$ cat config.mk
export PLATFORM = asap7
export DESIGN_NAME = ula_seq
export DESIGN_NICKNAME = d
export VERILOG_FILES = /design/src/rtl/ula_pkg.sv /design/src/rtl/ula_muldiv.sv /design/src/rtl/ula_seq.sv
export SDC_FILE = /design/constraint.sdc
export NUM_CORES = 1
export LEC_CHECK = 0
export BUFFER_PORTS_ARGS = -buffer_cell BUFx2_ASAP7_75t_R
export CAP_MARGIN = 20
export CORE_MARGIN = 1.2
export CORE_UTILIZATION = 50
export CORNER = TC
export CTS_BUF_LIST = BUFx16f_ASAP7_75t_R
export DETAILED_ROUTE_END_ITERATION = 6
export GPL_TIMING_DRIVEN = 1
export PLACE_DENSITY = 0.68
export SYNTH_ARGS = -nofsm -noshare
export SYNTH_HDL_FRONTEND = slang
export SYNTH_HIERARCHICAL = 1
export SYNTH_MINIMUM_KEEP_SIZE = 0
export SYNTH_SLANG_ARGS = --single-unit
$ cat constraint.sdc
# times in ps, capacitances in fF
create_clock -name clk -period 1920 [get_ports clk]
set_clock_uncertainty 20 [all_clocks]
set_input_delay 288 -clock clk [delete_from_list [all_inputs] [get_ports clk]]
set_output_delay 288 -clock clk [all_outputs]
set_load 0.5 [all_outputs]
$ cat src/rtl/ula_pkg.sv
// ula_pkg: shared definitions for the sequential ALU.
//   - opcode encodings (opcode_e), OPCODE_W opcode field width
//   - FSM state encoding (state_e: IDLE / BUSY / DONE)
//   - cnt_width(): width of the iterative step counter for a given data width
package ula_pkg;

    localparam int OPCODE_W = 4;

    typedef enum logic [OPCODE_W-1:0] {
        OP_ADD  = 4'd0,
        OP_SUB  = 4'd1,
        OP_MUL  = 4'd2,
        OP_DIV  = 4'd3,
        OP_AND  = 4'd4,
        OP_NAND = 4'd5,
        OP_OR   = 4'd6,
        OP_XOR  = 4'd7,
        OP_CMP  = 4'd8,
        OP_NOT  = 4'd9,
        OP_LFSR = 4'd10
    } opcode_e;

    typedef enum logic [1:0] {
        ST_IDLE = 2'd0,
        ST_BUSY = 2'd1,
        ST_DONE = 2'd2
    } state_e;

    // Counter must be able to hold the value n (steps remaining).
    function automatic int cnt_width(input int n);
        return $clog2(n + 1);
    endfunction

endpackage

$ cat src/rtl/ula_muldiv.sv
// ula_muldiv: iterative unsigned multiplier / divider sharing one accumulator.
//   clk, rst     clock, asynchronous active-high reset
//   start        load a/b/is_div and perform the first step in the same cycle
//   is_div       0: shift-add multiply, 1: restoring divide
//   a, b         operands (multiplier/multiplicand or dividend/divisor)
//   done         result available on lo/hi (held until the next start)
//   lo, hi       MUL: product low/high half; DIV: quotient/remainder
// Takes W steps in total; done rises W-1 cycles after the start cycle.
module ula_muldiv
    import ula_pkg::*;
#(
    parameter int W = 11
) (
    input  logic         clk,
    input  logic         rst,
    input  logic         start,
    input  logic         is_div,
    input  logic [W-1:0] a,
    input  logic [W-1:0] b,
    output logic         done,
    output logic [W-1:0] lo,
    output logic [W-1:0] hi
);

    localparam int CW = cnt_width(W);

    logic [2*W-1:0] acc_q, acc_d, acc_src, acc_step;
    logic [W-1:0]   b_q, b_d, b_sel;
    logic           is_div_q, is_div_d, div_sel;
    logic [CW-1:0]  cnt_q, cnt_d;
    logic           active_q, active_d;
    logic [W:0]     add_sum, rem_sh, rem_diff;

    always_comb begin
        // NOTE: every always_comb output gets a default first so no path leaves it unassigned (no latch).
        acc_d    = acc_q;
        b_d      = b_q;
        is_div_d = is_div_q;
        cnt_d    = cnt_q;
        active_d = active_q;

        // On start the first step operates on the fresh operands directly.
        acc_src = start ? {{W{1'b0}}, a} : acc_q;
        b_sel   = start ? b : b_q;
        div_sel = start ? is_div : is_div_q;

        // Multiply: conditionally add b into the upper half, then shift right.
        add_sum = {1'b0, acc_src[2*W-1:W]} + (acc_src[0] ? {1'b0, b_sel} : {(W+1){1'b0}});

        // Divide: remainder shifted left with the next dividend bit; keep the
        // difference only if it did not go negative.
        rem_sh   = acc_src[2*W-1:W-1];
        rem_diff = rem_sh - {1'b0, b_sel};

        if (div_sel) begin
            if (rem_sh >= {1'b0, b_sel}) begin
                acc_step = {rem_diff[W-1:0], acc_src[W-2:0], 1'b1};
            end else begin
                acc_step = {rem_sh[W-1:0], acc_src[W-2:0], 1'b0};
            end
        end else begin
            acc_step = {add_sum, acc_src[W-1:1]};
        end

        if (start) begin
            acc_d    = acc_step;
            b_d      = b;
            is_div_d = is_div;
            cnt_d    = CW'(W - 1);
            active_d = 1'b1;
        end else if (active_q) begin
            if (cnt_q != '0) begin
                acc_d = acc_step;
                cnt_d = cnt_q - 1'b1;
            end else begin
                active_d = 1'b0;
            end
        end
    end

    // NOTE: sequential state uses non-blocking assignments so all flops update together at the edge.
    always_ff @(posedge clk or posedge rst) begin
        if (rst) begin
            acc_q    <= '0;
            b_q      <= '0;
            is_div_q <= 1'b0;
            cnt_q    <= '0;
            active_q <= 1'b0;
        end else begin
            acc_q    <= acc_d;
            b_q      <= b_d;
            is_div_q <= is_div_d;
            cnt_q    <= cnt_d;
            active_q <= active_d;
        end
    end

    assign done = active_q && (cnt_q == '0);
    assign lo   = acc_q[W-1:0];
    assign hi   = acc_q[2*W-1:W];

endmodule

$ cat src/rtl/ula_seq.sv
// ula_seq: sequential ALU with valid/ready handshakes and registered results.
//   clk, rst               clock, asynchronous active-high reset
//   in_valid / in_ready    operation handshake (accepted only in IDLE)
//   operand_a, operand_b   DATA_SIZE-bit operands
//   opcode                 operation select (see ula_pkg::opcode_e; 11..15 illegal)
//   out_valid / out_ready  result handshake (held in DONE until out_ready)
//   out, out_hi            primary result; MUL high half / DIV remainder
//   flag_zero/carry/ovf/err status flags, registered together with the result
module ula_seq
    import ula_pkg::*;
#(
    parameter int                   DATA_SIZE = 11,
    parameter logic [DATA_SIZE-1:0] LFSR_TAPS = 11'h500
) (
    input  logic                  clk,
    input  logic                  rst,
    input  logic                  in_valid,
    output logic                  in_ready,
    input  logic [DATA_SIZE-1:0]  operand_a,
    input  logic [DATA_SIZE-1:0]  operand_b,
    input  logic [OPCODE_W-1:0]   opcode,
    output logic                  out_valid,
    input  logic                  out_ready,
    output logic [DATA_SIZE-1:0]  out,
    output logic [DATA_SIZE-1:0]  out_hi,
    output logic                  flag_zero,
    output logic                  flag_carry,
    output logic                  flag_ovf,
    output logic                  flag_err
);

    localparam int W = DATA_SIZE;

    state_e         state_q, state_d;
    logic [W-1:0]   out_q, out_d, out_hi_q, out_hi_d;
    logic           zero_q, zero_d, carry_q, carry_d, ovf_q, ovf_d, err_q, err_d;
    logic           op_div_q, op_div_d;

    logic [W-1:0]   res_out, res_hi;
    logic           res_c, res_v, res_e;
    logic [W:0]     add_w;
    logic           iterative, load, md_start, md_done;
    logic [W-1:0]   md_lo, md_hi;

    ula_muldiv #(.W(W)) u_muldiv (
        .clk    (clk),
        .rst    (rst),
        .start  (md_start),
        .is_div (opcode == OP_DIV),
        .a      (operand_a),
        .b      (operand_b),
        .done   (md_done),
        .lo     (md_lo),
        .hi     (md_hi)
    );

    // Single-cycle datapath, evaluated straight off the inputs at accept time.
    always_comb begin
        res_out = '0;
        res_hi  = '0;
        res_c   = 1'b0;
        res_v   = 1'b0;
        res_e   = 1'b0;
        add_w   = {1'b0, operand_a} + {1'b0, operand_b};
        case (opcode)
            OP_ADD: begin
                res_out = add_w[W-1:0];
                res_c   = add_w[W];
                res_v   = (operand_a[W-1] == operand_b[W-1]) && (res_out[W-1] != operand_a[W-1]);
            end
            OP_SUB: begin
                res_out = operand_a - operand_b;
                res_c   = operand_a < operand_b;
                res_v   = (operand_a[W-1] != operand_b[W-1]) && (res_out[W-1] != operand_a[W-1]);
            end
            OP_MUL: ; // iterative path only
            OP_DIV: begin
                // Only reached here for a zero divisor.
                res_out = '1;
                res_hi  = operand_a;
                res_e   = 1'b1;
            end
            OP_AND:  res_out = operand_a & operand_b;
            OP_NAND: res_out = ~(operand_a & operand_b);
            OP_OR:   res_out = operand_a | operand_b;
            OP_XOR:  res_out = operand_a ^ operand_b;
            OP_CMP: begin
                if (operand_a > operand_b)       res_out = {{(W-1){1'b0}}, 1'b1};
                else if (operand_a == operand_b) res_out = '0;
                else                             res_out = '1;
            end
            OP_NOT:  res_out = ~operand_a;
            OP_LFSR: res_out = {operand_a[W-2:0], ^(operand_a & LFSR_TAPS)};
            default: res_e = 1'b1;
        endcase
    end

    assign iterative = (opcode == OP_MUL) || ((opcode == OP_DIV) && (operand_b != '0));

    // FSM next state and result registers; results load only on entry to DONE.
    always_comb begin
        state_d  = state_q;
        out_d    = out_q;
        out_hi_d = out_hi_q;
        zero_d   = zero_q;
        carry_d  = carry_q;
        ovf_d    = ovf_q;
        err_d    = err_q;
        op_div_d = op_div_q;
        md_start = 1'b0;
        load     = 1'b0;
        case (state_q)
            ST_IDLE: begin
                if (in_valid) begin
                    if (iterative) begin
                        md_start = 1'b1;
                        op_div_d = (opcode == OP_DIV);
                        state_d  = ST_BUSY;
                    end else begin
                        out_d    = res_out;
                        out_hi_d = res_hi;
                        carry_d  = res_c;
                        ovf_d    = res_v;
                        err_d    = res_e;
                        load     = 1'b1;
                        state_d  = ST_DONE;
                    end
                end
            end
            ST_BUSY: begin
                if (md_done) begin
                    out_d    = md_lo;
                    out_hi_d = md_hi;
                    carry_d  = !op_div_q && (md_hi != '0);
                    ovf_d    = 1'b0;
                    err_d    = 1'b0;
                    load     = 1'b1;
                    state_d  = ST_DONE;
                end
            end
            ST_DONE: begin
                // Handoff cycle: no new accept until back in IDLE.
                if (out_ready) state_d = ST_IDLE;
            end
            default: state_d = ST_IDLE;
        endcase
        if (load) zero_d = (out_d == '0);
    end

    always_ff @(posedge clk or posedge rst) begin
        if (rst) begin
            state_q  <= ST_IDLE;
            out_q    <= '0;
            out_hi_q <= '0;
            zero_q   <= 1'b0;
            carry_q  <= 1'b0;
            ovf_q    <= 1'b0;
            err_q    <= 1'b0;
            op_div_q <= 1'b0;
        end else begin
            state_q  <= state_d;
            out_q    <= out_d;
            out_hi_q <= out_hi_d;
            zero_q   <= zero_d;
            carry_q  <= carry_d;
            ovf_q    <= ovf_d;
            err_q    <= err_d;
            op_div_q <= op_div_d;
        end
    end

    assign in_ready   = (state_q == ST_IDLE);
    assign out_valid  = (state_q == ST_DONE);
    assign out        = out_q;
    assign out_hi     = out_hi_q;
    assign flag_zero  = zero_q;
    assign flag_carry = carry_q;
    assign flag_ovf   = ovf_q;
    assign flag_err   = err_q;

endmodule

==> metrics.md <==
| Metric | Value |
|---|---|
| Outcome | `finished, final reports clean` |
| Worst hold margin | `about 39 ps` |
| Total power | `387.0 uW` |
| Rows | `56` |
| Most used cell, CP | `OAI21x1` |
| Initial Utilization | `0.5090` |
| Area Growth Syn to Fin | `6.632%` |
| DP HPWL | `between 2000 and 2500 um` |
| Routed Antenna Nets | `0` |
| Syn Inst Count | `just under 1000` |
| Critical path arrival | `980 ps` |
| Layout cell share with drive strength beyond 1 | `0.3595` |
| Clock Latency Late Sink | `about 50 ps` |
| RSZ-0062 raised after global routing | `no` |
| CTS Buf Count | `9` |
| Yosys warns | `33` |
| Tightest Pin Transition | `between 200 and 300 ps` |
| Flops & latches, synth | `between 60 and 70` |
| Critical Path Max Stage Delay | `105 ps` |
| Slew headroom | `0.2051` |
| Port bufs | `57` |
| Aggregate global-route resource usage | `0.1109` |
| GRT overflow | `0` |
| Critical Path Source Type | `primary input` |
| RePlAce Congestion | `0.6089` |
| Drt drc | `0` |
| Post-synthesis cell area | `roughly 120 sq um` |
| Peak VDD IR | `~0.0010 V` |
| Pwr dens | `roughly 3000 mW/mm^2` |
| Lkg Pwr | `0.09078 uW` |
| Clk slew on worst S/H paths | `approximately 11 ps` |
| Drt pass-1 iters | `4` |
| CTS Hold Bufs | `0` |
| Via Count | `just under 10000` |
| Crit Path Class | `primary input to register` |
| CTS max path bufs | `2` |
| Max Slew Vio Count | `0` |
| Synth unique cells | `between 40 and 50` |
| Final worst path period need | `roughly 970 ps` |
| Via/cell ratio | `8.323` |
| Fin nets | `around 1100` |
| Fill cells | `around 1300` |
| Async SR Flop Fraction | `1.000` |
| Root Driver | `BUFx16f` |
| Fmax | `around 1000 MHz` |
| Die area | `between 300 and 400 sq um` |
| Die width | `17.74 um` |
| WL per Instance | `2.564 um` |
| Most used DFF post-synth | `DFFASRHQNx1` |
| Final period utilization | `0.5060` |
| # diodes | `0` |
| CP Cell Sequence | `BUFx2 > INVx1 > OR5x1 > OA21x2 > AND3x1 > BUFx6f > INVx1 > AO32x1 > OAI21x1 > NAND2x1 > AO211x2 > OAI21x1 > AND3x1 > XNOR2x2 > OAI21x1` |
| Num Clock Sinks | `between 60 and 70` |
| Hold Crit Class | `register to register` |
| DP Area | `121.7 sq um` |
| Post-CTS Resized | `0` |
| Vias in the first global route | `approximately 8000` |
| Final instance area | `approximately 130 sq um` |
| First-pass GRT wire length | `around 4500 um` |
| Final WL | `about 3000 um` |
| CTS H-Tree Depth | `3` |
| Core ar. | `between 200 and 250 sq um` |
| Crit-path slowest cell | `INVx1` |
| Seq/Total Area, Yosys | `0.2192` |
| Critical Path Sink Type | `register` |
| Fin Setup TNS | `0 ps` |
| Largest net degree at the start of global routing | `slightly below 80` |
| Starting DRT DRC Count | `about 370` |
| Fin. Hold Viols | `0` |
| Die Y-Extent | `around 18 um` |
| Postcts setup bufs | `0` |
| Syn avg cell area | `roughly 0.12 sq um` |
| Io pins | `58` |
| Endpoints failing setup | `0` |
| WP data required | `slightly below 2000 ps` |
| Max-cap violations | `0` |
| CTS tree | `built` |
| Critical-path maximum fanout | `78` |
## registers in the layout, summed over array words and instances, names as in the netlist, 2 cells and up
signal	count
u_muldiv/b_q	11
out	11
u_muldiv/acc_q	22
state_q	2
out_hi	11
u_muldiv/cnt_q	4
## worst max-delay path: cells and delay by family
family / cells / cell delay (ps)
buffers and inverters: 4 / 241
AO/OA/AOI/OAI: 6 / 246
AND/OR/NAND/NOR: 4 / 133
XOR/XNOR: 1 / 37
## per-layer routing
metal | GRT usage | vias to the layer above | routed length, um
M7 | 0 | - | 0
M6 | 0 | 0 | 0
M5 | 0.01632 | 0 | 36
M4 | 0.03068 | 34 | 390
M3 | 0.2016 | 758 | 1327
M2 | 0.2941 | 5350 | 1215
M1 | - | 3496 | -
## worst paths after layout
kind                                         from            endpoint  slack [ps]  cells after the start
max in group asynchronous                     rst              out[2]        1546                      2
worst min register to register  u_muldiv/acc_q[7]   u_muldiv/acc_q[7]          39                      1
min in group asynchronous                     rst  u_muldiv/acc_q[20]         264                      3
worst max register to register         state_q[1]  u_muldiv/acc_q[21]        1147                     13
worst max-delay path                    opcode[0]  u_muldiv/acc_q[21]         949                     15
worst min-delay path            u_muldiv/acc_q[7]   u_muldiv/acc_q[7]          39                      1
## kinds of logic (layout without fill, tap and decap cells)
family                   after synthesis  after routing  share of synthesized area
AO/OA/AOI/OAI                        336            336                     0.3349
XOR/XNOR                              57             57                    0.07810
adder cells (fa/ha/maj)               19             19                    0.02368
buffers and inverters                182            181                    0.09508
flip-flops                            68             68                     0.2192
other                                  2             68                  0.0007438
AND/OR/NAND/NOR                      317            317                     0.2483
## cell type report
cell class | instances | area (sq um) | area share
tap | 112 | 3.266 | 0.02604
tie | 68 | 2.974 | 0.02372
inverter | 105 | 4.651 | 0.03708
timing repair buffer | 60 | 4.476 | 0.03569
multi-input combinational | 729 | 80.57 | 0.6424
clock buffer | 9 | 2.887 | 0.02302
clock inverter | 7 | 0.8165 | 0.006510
sequential | 68 | 25.78 | 0.2055
## through the flow
step                      instances  utilization  setup slack (ps)
after floorplan                1047            -              1031
final                          1158       0.5428             948.5
after CTS                      1158       0.5428             969.2
after global placement         1142       0.5268             926.9
after global routing           1158       0.5428             921.3
after detailed placement       1142       0.5268             915.7
## cells in the mapped netlist, drive strengths merged, types with 6 or more instances
library cell  instances  area (sq um)
AND3                 35         3.062
XNOR2                45         7.261
INV                 105         4.651
XOR2                 12         1.925
NAND2                80         6.998
NOR2                 35         3.062
OR4                  17         1.735
AO221                18         2.624
OA22                  6        0.8748
AO22                 12         1.589
OA211                39         4.549
AOI22                12         1.750
AOI21                16         1.866
OR2                  33         2.887
AO21                 94         8.223
AOI211                9         1.575
OR3                  16         1.400
AO32                 17         1.997
DFFASRHQN            68         25.78
BUF                  77         6.532
OA21                 65         6.634
AND4                 19         1.939
AND2                 65         5.745
OAI21                23         2.683
MAJ                  15         1.968
## power by group
group / switching [uW] / total (uW) / internal [uW] / leakage, uW
registers: 22.0 / 88.9 / 66.9 / 0.0116
logic: 115 / 242 / 128 / 0.0738
clock network: 21.7 / 55.6 / 33.9 / 0.00531
## cell usage in the layout, fill, tap and decap left out, types with 11 or more instances in the layout
master       synthesis  routed
AND2x2              64      64
AND3x1              35      35
AND4x1              19      19
AO21x1              94      94
AO221x1             18      18
AO22x1              11      11
AO32x1              16      16
AOI21x1             16      16
AOI22x1             12      12
BUFx2               56      57
DFFASRHQNx1         68      68
INVx1              101     101
MAJx2               15      15
NAND2x1             80      80
NOR2x1              35      35
OA211x2             39      39
OA21x2              65      65
OAI21x1             23      23
OR2x2               33      33
OR3x1               16      16
OR4x1               17      17
TIEHIx1              2      68
XNOR2x2             42      42
XOR2x2              12      12
(Power assumes the default switching activity.)
